**src/rtl/shift_arb_seq.sv**
```systemverilog
// Round-robin arbiter for two requesters feeding one 16-bit barrel shifter that runs in 4 fixed stages.
// Response is valid 5 cycles after accept and is held in DONE until rsp_rdy; nothing new is accepted meanwhile.
module shift_arb_seq (
  input  logic        clk,
  input  logic        rst_n,
  input  logic        req0_vld,
  input  logic [15:0] req0_in,
  input  logic [3:0]  req0_cnt,
  input  logic [1:0]  req0_op,
  input  logic        req1_vld,
  input  logic [15:0] req1_in,
  input  logic [3:0]  req1_cnt,
  input  logic [1:0]  req1_op,
  output logic        req0_rdy,
  output logic        req1_rdy,
  output logic        rsp_vld,
  output logic [15:0] rsp_data,
  output logic        rsp_id,
  input  logic        rsp_rdy,
  output logic        busy
);

  typedef enum logic [1:0] {
    IDLE  = 2'd0,
    SHIFT = 2'd1,
    DONE  = 2'd2
  } state_t;

  localparam logic [1:0] OP_SLL = 2'b00;
  localparam logic [1:0] OP_ROR = 2'b01;
  localparam logic [1:0] OP_SRA = 2'b10;
  localparam logic [1:0] OP_SRL = 2'b11;

  state_t      state_q, state_d;
  logic        last_q, last_d;
  logic [1:0]  stage_q, stage_d;
  logic [15:0] work_q, work_d;
  logic [3:0]  cnt_q, cnt_d;
  logic [1:0]  op_q, op_d;
  logic        id_q, id_d;

  logic gnt0;
  logic gnt1;
  logic accept;

  // One stage of the log shifter: shift by 2^k in the captured direction.
  function automatic logic [15:0] shift_step(
    input logic [15:0] v,
    input logic [1:0]  op,
    input logic [1:0]  k
  );
    logic [3:0]  amt;
    logic [31:0] rot;
    logic [15:0] res;
    amt = 4'd1 << k;
    rot = {v, v} >> amt;
    case (op)
      OP_SLL:  res = v << amt;
      OP_ROR:  res = rot[15:0];
      OP_SRA:  res = $signed(v) >>> amt;
      OP_SRL:  res = v >> amt;
      default: res = v;
    endcase
    return res;
  endfunction

  // last_q=1 means req1 won last, so req0 takes the next tie.
  always_comb begin
    gnt0   = req0_vld && (!req1_vld || last_q);
    gnt1   = req1_vld && (!req0_vld || !last_q);
    accept = (state_q == IDLE) && (gnt0 || gnt1);
  end

  always_ff @(posedge clk or negedge rst_n) begin
    if (!rst_n) begin
      state_q <= IDLE;
      last_q  <= 1'b1;
      stage_q <= 2'd0;
      work_q  <= 16'h0000;
      cnt_q   <= 4'd0;
      op_q    <= 2'd0;
      id_q    <= 1'b0;
    end else begin
      state_q <= state_d;
      last_q  <= last_d;
      stage_q <= stage_d;
      work_q  <= work_d;
      cnt_q   <= cnt_d;
      op_q    <= op_d;
      id_q    <= id_d;
    end
  end

  always_comb begin
    state_d = state_q;
    case (state_q)
      IDLE:    if (accept) state_d = SHIFT;
      SHIFT:   if (stage_q == 2'd3) state_d = DONE;
      DONE:    if (rsp_rdy) state_d = IDLE;
      default: state_d = IDLE;
    endcase
  end

  always_comb begin
    last_d  = last_q;
    stage_d = stage_q;
    work_d  = work_q;
    cnt_d   = cnt_q;
    op_d    = op_q;
    id_d    = id_q;
    if (accept) begin
      last_d  = gnt1;
      stage_d = 2'd0;
      work_d  = gnt1 ? req1_in  : req0_in;
      cnt_d   = gnt1 ? req1_cnt : req0_cnt;
      op_d    = gnt1 ? req1_op  : req0_op;
      id_d    = gnt1;
    end else if (state_q == SHIFT) begin
      stage_d = stage_q + 2'd1;
      if (cnt_q[stage_q]) begin
        work_d = shift_step(work_q, op_q, stage_q);
      end
    end
  end

  // rdy is also gated by rst_n so it stays low while reset is asserted.
  always_comb begin
    busy     = (state_q != IDLE);
    rsp_vld  = (state_q == DONE);
    rsp_data = rsp_vld ? work_q : 16'h0000;
    rsp_id   = rsp_vld ? id_q : 1'b0;
    req0_rdy = rst_n && (state_q == IDLE) && gnt0;
    req1_rdy = rst_n && (state_q == IDLE) && gnt1;
  end

endmodule

```
**config.mk**
```make
export PLATFORM = ihp-sg13g2
export DESIGN_NAME = shift_arb_seq
export DESIGN_NICKNAME = d
export VERILOG_FILES = /design/src/rtl/shift_arb_seq.sv
export SDC_FILE = /design/constraint.sdc
export NUM_CORES = 1
export LEC_CHECK = 0
export BUFFER_PORTS_ARGS = -buffer_cell sg13g2_buf_4
export CAP_MARGIN = 20
export CORE_ASPECT_RATIO = 0.75
export CORE_MARGIN = 25
export CORE_UTILIZATION = 55
export DETAILED_ROUTE_END_ITERATION = 8
export GPL_TIMING_DRIVEN = 1
export HOLD_SLACK_MARGIN = 0.15
export PLACE_DENSITY_LB_ADDON = 0.08
export REMOVE_ABC_BUFFERS = 1
export SYNTH_ARGS = -nofsm -noshare
export SYNTH_HDL_FRONTEND = slang
export SYNTH_SLANG_ARGS = --single-unit
```
**constraint.sdc**
```tcl
create_clock -name clk -period 1.55 [get_ports clk]
set_clock_uncertainty 0.05 [all_clocks]
set_input_delay 0.0775 -clock clk [delete_from_list [all_inputs] [get_ports clk]]
set_output_delay 0.0775 -clock clk [all_outputs]
set_load 0.05 [all_outputs]
```
==> results of run 1 <==
-- state kept, by name (all words and copies together) (netlist names) --
register,count
cnt_q,4
last_q,1
stage_q,2
op_q,2
id_q,1
work_q,16
state_q,2
-- repair_timing --
item,4_1_cts,5_1_grt
hold buffers,42,1
setup buffers,0,3
setup endpoints to repair,0,3
endpoints found under the hold margin,28,1
resized for setup,0,6
-- worst min-delay path by stage --
stage,to,slack [ns],depth (start not counted)
floorplan,cnt_q[0],0.12,0
global placement,cnt_q[2],0.22,3
detailed placement,cnt_q[2],0.23,3
CTS,work_q[13],0.20,5
global route,work_q[13],0.20,5
finish,work_q[13],0.20,5
-- routing by layer --
metal | global-route usage (%) | vias to the layer above | wire (um)
Metal5 | 0 | - | 85
Metal1 | - | 1535 | -
Metal4 | 0.346 | 6 | 1030
Metal2 | 23.2 | 1466 | 6760
Metal3 | 15.7 | 191 | 6520
-- area by class of cell --
type                    count  area share (%)
flip-flops and latches     28            20.2
multi-input cells         247            44.2
repair buffers            180            33.0
inverters                  18            1.47
clock buffers               5            1.07
-- cells by family (layout without fill, tap and decap cells) --
group | count (synthesis) | in the layout | synth area share, %
compound gates | 83 | 83 | 18.9
buf+inv | 50 | 203 | 9.15
flops | 28 | 28 | 28.6
mux | 36 | 36 | 19.4
simple gates | 128 | 128 | 24.0
-- per-stage QoR --
stage                     hold slack, ns  instance area (um2)  util [%]
final                              0.199                 6780      79.8
after global placement             0.225                 5990      70.6
after global routing               0.199                 6780      79.8
after detailed placement           0.228                 5990      70.6
after floorplan                    0.125                 4460         -
after CTS                          0.197                 6750      79.5
-- where the power goes --
part / total [mW] / switching, mW / internal [mW]
logic: 3.67 / 1.82 / 1.85
clock network: 0.287 / 0.167 / 0.120
registers: 1.86 / 0.353 / 1.51
-- worst max-delay path, cell delays in order (launching register included) --
cell and delay, ns:
dfrbpq_1 0.22, nor2_2 0.14, and3_2 0.27, a22oi_1 0.09, dlygate4sd3_1 0.39, nand3_1 0.05
mux2_1 0.10
-- cells in the final DEF (no fill, tap or decap) --
cell type,instances
buf_4,75
buf_1,59
dlygate4sd3_1,42
and2_1,27
dfrbpq_1,27
a22oi_1,24
nand3_1,23
mux2_1,22
o21ai_1,22
inv_1,17
a221oi_1,15
nand2_1,14
nand2b_1,14
a21oi_1,14
mux4_1,14
nor2_1,13
nor2b_1,12
a21o_1,8
buf_2,7
nor3_1,6
or2_1,4
and3_2,3
nor2_2,2
nand4_1,2
and4_1,2
or3_1,2
nor4_1,2
buf_8,2
inv_2,1
nand2_2,1
nor2b_2,1
dfrbpq_2,1
-- Yosys cell counts --
| library cell | count | area (um2) |
|---|---|---|
| and4_1 | 2 | 29.0 |
| a221oi_1 | 15 | 218 |
| buf_2 | 11 | 99.8 |
| and3_1 | 3 | 38.1 |
| nor2_2 | 2 | 21.8 |
| and2_1 | 27 | 245 |
| dfrbpq_1 | 28 | 1370 |
| a22oi_1 | 24 | 260 |
| nand2b_1 | 14 | 127 |
| nor2b_1 | 13 | 118 |
| buf_4 | 3 | 43.5 |
| or2_1 | 4 | 36.3 |
| mux2_1 | 22 | 399 |
| inv_1 | 17 | 92.5 |
| inv_2 | 1 | 7.26 |
| o21ai_1 | 22 | 200 |
| a21oi_1 | 14 | 127 |
| nor4_1 | 2 | 21.8 |
| or3_1 | 2 | 25.4 |
| nand2_1 | 15 | 109 |
| nand4_1 | 2 | 21.8 |
| nor2_1 | 13 | 94.3 |
| nand3_1 | 23 | 209 |
| mux4_1 | 14 | 533 |
| buf_1 | 14 | 102 |
| a21o_1 | 8 | 102 |
| buf_8 | 4 | 94.3 |
| nor3_1 | 6 | 54.4 |
==> flow_summary.json, run 1 <==
{
  "dr.pass1.iters": 4,
  "status": "complete, no violations",
  "cts_tree": "done",
  "cp-end-kind": "flip-flop",
  "rsz0062_at_grt": "false",
  "grt_pass1_vias": 3216,
  "syn_area_um2": 4800,
  "hpwl_mm": 10.9,
  "max-slew-margin-rel_pct": 86.7,
  "antenna_found_initial": 0,
  "drv_fanout": 0,
  "clock_path_buffers": 2,
  "rows": 21,
  "min_from": "req1_in[13]",
  "p_per_area_nw_per_um2": 857,
  "clkLatencyLatePin_ns": 0.20,
  "rrSetupSlack_ns": 0.12,
  "grt_pass1_wl_mm": 22.6,
  "drtIter0Drc": 274,
  "synth_warnings": 1,
  "critPathKind": "flip-flop to flip-flop",
  "finalSetupTns_ns": 0,
  "r2r_cells": 6,
  "portBuffers": 69,
  "hold_viol_final": 0,
  "wirelength_mm": 14.4,
  "cap_violations": 0,
  "leakagePower_nw": 168,
  "synth.avg_cell_area_um2": 14.8,
  "io_pins": 70,
  "via_per_inst": 6.69,
  "antenna_left": 0,
  "postLayoutSetupSlackWorst_ns": 0.120,
  "netlist_instances": 325,
  "nWellTaps": 0,
  "hold_class": "primary input to flip-flop",
  "rr_endpoint": "work_q[3]",
  "die-area_um2": 20700,
  "crit_end": "work_q[3]",
  "timing.fmax_ghz": 0.699,
  "clock-sinks": 28,
  "die_h_um": 131,
  "antenna_cells": 0,
  "dp_cells": 428,
  "multiInputGateArea_um2": 3000,
  "worstPathRequired_ns": 1.59,
  "cts_root_buf": "buf_4",
  "overflow": 0,
  "slew_violations": 0,
  "period_share_pct": 92.2,
  "vdd_drop_max_uv": 13700,
  "drcViolationCount": 0,
  "tightestPinTransition_ns": 0.332,
  "grtUsageTotal_pct": 9.63,
  "core_region_area_um2": 8500,
  "start_util_pct": 56.5,
  "ys_types": 28,
  "yosysSeqAreaShare_pct": 28.6,
  "layout_min_cycle_time_ns": 1.43,
  "nets": 529,
  "cp.arrival_ns": 1.47,
  "seqCellArea_um2": 1370,
  "num_vias": 3198,
  "cts_inserted_buffers": 5,
  "finalNonFillerCells": 478,
  "drive_above_1_share_pct": 19.5,
  "wl_per_cell_um": 30.1,
  "finalSetupViolCount": 0,
  "cts-htree-levels": 2,
  "die_x_um": 158,
  "worstSetupStartpointType": "flip-flop",
  "ys_ff_latch": 28,
  "crit_path_max_fanout": 8,
  "r2r_start": "state_q[1]",
  "fill_cells": 360,
  "critical_path.startpoint": "state_q[1]",
  "area_growth_pct": 41.3,
  "dp_slack_ns": 0.189,
  "clk_pin_slew_worst_paths_ns": 0.06,
  "total_power_mw": 5.81,
  "gp_congestion": 0.540,
  "grt_max_degree": 9
}
(Power assumes the default switching activity.)
==> inputs of run 2 (changes only) <==
--- a/config.mk
+++ b/config.mk
@@ -5,6 +5,7 @@
 export SDC_FILE = /design/constraint.sdc
 export NUM_CORES = 1
 export LEC_CHECK = 0
+export ABC_AREA = 1
 export BUFFER_PORTS_ARGS = -buffer_cell sg13g2_buf_4
 export CAP_MARGIN = 20
 export CORE_ASPECT_RATIO = 0.75
==> run 2 against run 1 <==
  * Sequential share of layout area rose by 0.24 points
  * First-iteration DRC count rose by 27%
  * Critical endpoint is now work_q[7]
  * Combinational power rose by 8.4%
  * Clock power rose by 3%
  * Maximum frequency fell by 3.2%
  * Via count rose by 20%
  * Flip-flop and latch count did not move
  * Count of clock-buffer cells in the layout did not move
  * Worst setup slack got worse by 0.047 ns
  * Non-clock buffer count fell by 22
  * Synthesized cell count rose by 35%
  * Die area fell by 0.61%
==> flow_summary.json, run 2 <==
{
  "status": "complete, no violations",
  "synth_warnings": 1,
  "gr-usage-metal3_pct": 17.8,
  "worstSetupStartpointType": "flip-flop",
  "synth_most_common_cell": "nand2_1",
  "top_usage_layer": "Metal2",
  "timing.fmax_ghz": 0.677,
  "wl_per_cell_um": 27.6,
  "portBuffers": 69,
  "synthTopCellsByCount": "nand2_1, nor2_1, inv_1, a21oi_1, o21ai_1",
  "place_area_um2": 5890,
  "via_per_inst": 6.52,
  "cp-end-kind": "flip-flop",
  "antenna_found_initial": 0,
  "cts_inserted_buffers": 5,
  "critPathKind": "flip-flop to flip-flop",
  "yosysSeqAreaShare_pct": 28.9,
  "core_region_area_um2": 8060,
  "grtUsageTotal_pct": 10.2,
  "ys.flop_type": "dfrbpq_1",
  "num_vias": 3828,
  "cts_tree": "done",
  "hold_class": "primary input to flip-flop",
  "nWellTaps": 0,
  "use_metal2_pct": 22.8,
  "hold_viol_final": 0,
  "drtIter0Drc": 349,
  "overflow": 0,
  "period_share_pct": 95.3,
  "gp_congestion": 0.593,
  "cap_violations": 0,
  "largest_reg_flops": 16,
  "antenna_left": 0,
  "max-slew-margin-rel_pct": 89.6,
  "max_flop_register": "work_q",
  "clk_pin_slew_worst_paths_ns": 0.06,
  "clkLatencyLatePin_ns": 0.21,
  "area_growth_pct": 41.0,
  "final_cell_mix": "nand2_1, buf_4, nor2_1",
  "yosys.area.top_type_share_pct": 28.9,
  "hpwl_mm": 12.2,
  "clock_path_buffers": 2,
  "io_pins": 70,
  "total_power_mw": 6.08,
  "vdd_drop_max_uv": 16200,
  "netlist_instances": 439,
  "grt_pass1_wl_mm": 23.7,
  "cp.arrival_ns": 1.52,
  "cts-htree-levels": 2,
  "synthTopCellsByArea": "dfrbpq_1, nand2_1, nor2_1, a21oi_1, o21ai_1",
  "drcViolationCount": 0,
  "syn_area_um2": 4760,
  "worstPathRequired_ns": 1.59,
  "drive_above_1_share_pct": 18.1,
  "die-area_um2": 20500,
  "p_per_area_nw_per_um2": 907,
  "drv_fanout": 0,
  "grt_max_degree": 9,
  "cts_root_buf": "buf_4",
  "ys_types": 26,
  "yosysTopAreaCell": "dfrbpq_1",
  "postLayoutSetupSlackWorst_ns": 0.0732,
  "leakagePower_nw": 141,
  "grt_pass1_vias": 3606,
  "finalSetupViolCount": 0,
  "dp_slack_ns": 0.103,
  "antenna_cells": 0,
  "metal4_usage_pct": 0.477,
  "start_util_pct": 59.0,
  "die_x_um": 157,
  "die_h_um": 131,
  "synth.avg_cell_area_um2": 10.8,
  "nets": 638,
  "rows": 20,
  "tightestPinTransition_ns": 0.261,
  "final_common_cell": "nand2_1",
  "layout_min_cycle_time_ns": 1.48,
  "slew_violations": 0,
  "fill_cells": 336,
  "ys_ff_latch": 28,
  "wirelength_mm": 16.2,
  "crit_path_max_fanout": 7,
  "reg_top3": "work_q x16, cnt_q x4",
  "final_cell_area_um2": 6710,
  "dr.pass1.iters": 4,
  "clock-sinks": 28
}
==> run 2: timing repair <==
| action | in CTS | in global routing |
|---|---|---|
| resized for setup | 0 | 12 |
| hold buffers | 35 | 0 |
| endpoints found under the setup margin | 0 | 15 |
| hold endpoints to repair | 21 | 0 |
| setup buffers | 0 | 15 |
==> run 2: kinds of logic (layout without fill, tap and decap cells) <==
logic type / after synthesis / count (layout) / share of synthesized area (%)
compound gates: 99 / 99 / 20.2
flops: 28 / 28 / 28.9
simple gates: 246 / 246 / 41.5
buf+inv: 66 / 214 / 9.50
==> run 2: layer usage <==
layer / vias up / routed length [um]
Metal5: - / 351
Metal4: 43 / 1720
Metal3: 341 / 7330
Metal2: 1688 / 6830
Metal1: 1756 / -
==> run 2: where the power goes <==
group,internal [mW],switching [mW]
Combinational,1.50,2.48
Sequential,1.51,0.287
Clock,0.120,0.176
Total,3.14,2.95
==> run 2: worst max-delay path, cell delays in order (launching register included) <==
cell and delay (ns):
dfrbpq_1 0.26, buf_1 0.20, nand2_2 0.19, nor2_1 0.12
nor2b_1 0.07, nand2_1 0.06, nand2_1 0.07, a21oi_1 0.11
nand2b_1 0.09, nand2_1 0.07, nand2_1 0.05
==> run 2: path summary, 6_finish.rpt <==
path / startpoint / endpoint / slack (ns) / cells past startpoint
setup / recovery: stage_q[0] / work_q[7] / 0.07 / 10
hold / removal: req1_in[14] / work_q[14] / 0.17 / 5
setup reg to reg: stage_q[0] / work_q[7] / 0.07 / 10
hold reg to reg: id_q / id_q / 0.26 / 2
max in group asynchronous: rst_n / work_q[0] / 0.57 / 4
min in group asynchronous: rst_n / cnt_q[0] / 0.40 / 2
==> run 2: final cells by class <==
cell class                      count  area (um2)  area share, %
Multi-Input combinational cell    345        2940           43.8
Timing Repair Buffer              158        2030           30.2
Sequential cell                    28        1370           20.5
Inverter                           51         294           4.38
Clock buffer                        5        72.6           1.08
==> run 2: metrics by stage <==
| stage | utilization (%) | hold WS, ns | setup TNS, ns | cells |
|---|---|---|---|---|
| after floorplan | - | 0.125 | 0 | 424 |
| after global placement | 73.2 | 0.205 | 0 | 532 |
| after global routing | 83.2 | 0.169 | -0.0234 | 587 |
| final | 83.2 | 0.172 | 0 | 587 |
| after detailed placement | 73.2 | 0.208 | 0 | 532 |
| after CTS | 81.1 | 0.163 | 0 | 572 |
==> inputs of run 3 (changes only) <==
--- a/config.mk
+++ b/config.mk
@@ -6,7 +6,7 @@
 export NUM_CORES = 1
 export LEC_CHECK = 0
 export ABC_AREA = 1
-export BUFFER_PORTS_ARGS = -buffer_cell sg13g2_buf_4
+export BUFFER_PORTS_ARGS = -buffer_cell sg13g2_buf_2
 export CAP_MARGIN = 20
 export CORE_ASPECT_RATIO = 0.75
 export CORE_MARGIN = 25
@@ -16,6 +16,7 @@
 export HOLD_SLACK_MARGIN = 0.15
 export PLACE_DENSITY_LB_ADDON = 0.08
 export REMOVE_ABC_BUFFERS = 1
+export SETUP_SLACK_MARGIN = 0.5
 export SYNTH_ARGS = -nofsm -noshare
 export SYNTH_HDL_FRONTEND = slang
 export SYNTH_SLANG_ARGS = --single-unit
==> run 3 against run 2 <==
  * Final cell count grew 6.1%
  * Total power rose by 22%
  * First-iteration DRC count grew 68%
  * Global-route usage rose by 1.1 points
  * Critical path depth down 1
  * Critical path type unchanged
  * Highest routed layer unchanged
  * Largest power group unchanged
  * Flip-flop and latch count stayed put
  * Clock power up 2%
  * Maximum frequency is 4.2% higher
  * Worst setup slack improved by 0.059 ns
==> flow_summary.json, run 3 (same netlist as run 2, synthesis figures left out) <==
{
  "cts-htree-levels": 2,
  "vdd_drop_max_uv": 13500,
  "wirelength_mm": 21.2,
  "die-area_um2": 20500,
  "wl_per_cell_um": 34.0,
  "wl_metal2_mm": 8.10,
  "finalNonFillerCells": 623,
  "hold_viol_final": 0,
  "cts_tree": "done",
  "antenna_cells": 0,
  "p_sw_mw": 3.70,
  "via_per_inst": 7.29,
  "r2r_start": "stage_q[1]",
  "reg_top3": "work_q x16, cnt_q x4",
  "clkLatencyLatePin_ns": 0.22,
  "dr.pass1.iters": 5,
  "finalSetupTns_ns": 0,
  "io_pins": 70,
  "nets": 674,
  "rows": 20,
  "cp-end-kind": "flip-flop",
  "cp.arrival_ns": 1.44,
  "core_region_area_um2": 8060,
  "drcViolationCount": 0,
  "nWellTaps": 0,
  "num_vias": 4542,
  "worstHoldEndpoint": "work_q[2]",
  "critical_path.startpoint": "stage_q[1]",
  "final_cell_area_um2": 7420,
  "timing.fmax_ghz": 0.706,
  "p_int_mw": 3.70,
  "cts_inserted_buffers": 5,
  "slew_violations": 0,
  "grt_pass1_vias": 3844,
  "portBuffers": 69,
  "antenna_left": 0,
  "p_sw_share_pct": 50.0,
  "drtIter0Drc": 586,
  "r2r_cells": 9,
  "rsz0062_at_grt": "true",
  "max-slew-margin-rel_pct": 89.9,
  "worstPathRequired_ns": 1.58,
  "dp_cells": 534,
  "finalSetupViolCount": 0,
  "hpwl_mm": 12.1,
  "grt_max_degree": 9,
  "final_common_cell": "nand2_1",
  "clock-sinks": 28,
  "gp_congestion": 0.605,
  "area_growth_pct": 56.0,
  "die_h_um": 131,
  "status": "complete, no violations",
  "start_util_pct": 59.0,
  "leakagePower_nw": 137,
  "period_share_pct": 91.4,
  "drv_fanout": 0,
  "drive_above_1_share_pct": 30.7,
  "p_comb_share_pct": 70.9,
  "overflow": 0,
  "hold_class": "primary input to flip-flop",
  "whs_path_depth": 5,
  "crit_path_max_fanout": 5,
  "p_per_area_nw_per_um2": 997,
  "max_flop_register": "work_q",
  "clock_path_buffers": 2,
  "rr_endpoint": "work_q[13]",
  "layout_min_cycle_time_ns": 1.42,
  "wl_metal4_mm": 4.14,
  "tightestPinTransition_ns": 0.253,
  "antenna_found_initial": 0,
  "min_from": "req1_in[2]",
  "grtUsageTotal_pct": 11.3,
  "grt_pass1_wl_mm": 26.1,
  "rrSetupSlack_ns": 0.13,
  "cap_violations": 0,
  "wl_metal3_mm": 8.12,
  "critPathKind": "flip-flop to flip-flop",
  "clockPowerShare_pct": 4.1,
  "final_cell_mix": "nand2_1, buf_2, buf_1",
  "clk_pin_slew_worst_paths_ns": 0.07,
  "worstSetupStartpointType": "flip-flop",
  "cts_root_buf": "buf_4",
  "seqPwrFrac_pct": 25.0,
  "die_x_um": 157,
  "largest_reg_flops": 16,
  "place_area_um2": 5540
}
## run 3: final cells by class
cell class,count,area (um2)
inverters,51,328
multi-input cells,345,3150
repair buffers,194,2490
flip-flops and latches,28,1380
fillers,186,635
clock buffers,5,72.6
## run 3: stage by stage
step	utilization [%]	total power, mW	setup WS (ns)	hold slack, ns
finish	92.1	7.40	0.133	0.154
global route	92.1	7.62	0.0959	0.161
CTS	85.8	6.19	0.342	0.150
detailed placement	68.8	5.22	0.135	0.207
global placement	68.8	5.14	0.127	0.204
floorplan	-	4.00	0.0774	0.125
## run 3: how the worst max path moves through the flow
| stage | endpoint | slack (ns) | cells past startpoint |
|---|---|---|---|
| after floorplan | work_q[14] | 0.08 | 9 |
| final | work_q[13] | 0.13 | 9 |
| after global placement | work_q[13] | 0.13 | 10 |
| after global routing | state_q[1] | 0.1 | 12 |
| after CTS | work_q[2] | 0.34 | 11 |
| after detailed placement | work_q[13] | 0.14 | 10 |
## run 3: timing repair
item / CTS / global route
setup buffers: 20 / 27
gates resized for setup: 105 / 58
hold buffers: 37 / 0
setup endpoints to repair: 40 / 44
endpoints found under the hold margin: 21 / 0
pin swaps: 11 / 18
## run 3: power groups by stage
stage	combinational, mW	clock [mW]	sequential [mW]
global route	5.44	0.312	1.87
global placement	3.35	0	1.79
floorplan	2.29	0	1.71
CTS	4.11	0.281	1.79
finish	5.24	0.301	1.85
detailed placement	3.42	0	1.79
## run 3: routing by layer
| metal | vias to the layer above | part of all wire, % | track usage (%) |
|---|---|---|---|
| Metal2 | 1974 | 38 | 25.8 |
| Metal1 | 1829 | - | - |
| Metal3 | 616 | 38 | 17.7 |
| Metal5 | - | 3.8 | 0.599 |
| Metal4 | 123 | 20 | 1.84 |
## run 3: critical path, stage by stage, from the launching register on
cell and delay, ns:
dfrbpq_2 0.26, buf_8 0.11, nand2_2 0.11, nor2_1 0.22, inv_1 0.11, a21oi_1 0.14, nor3_1 0.08, nor2b_1 0.07
nor2_1 0.05, nor2_1 0.08
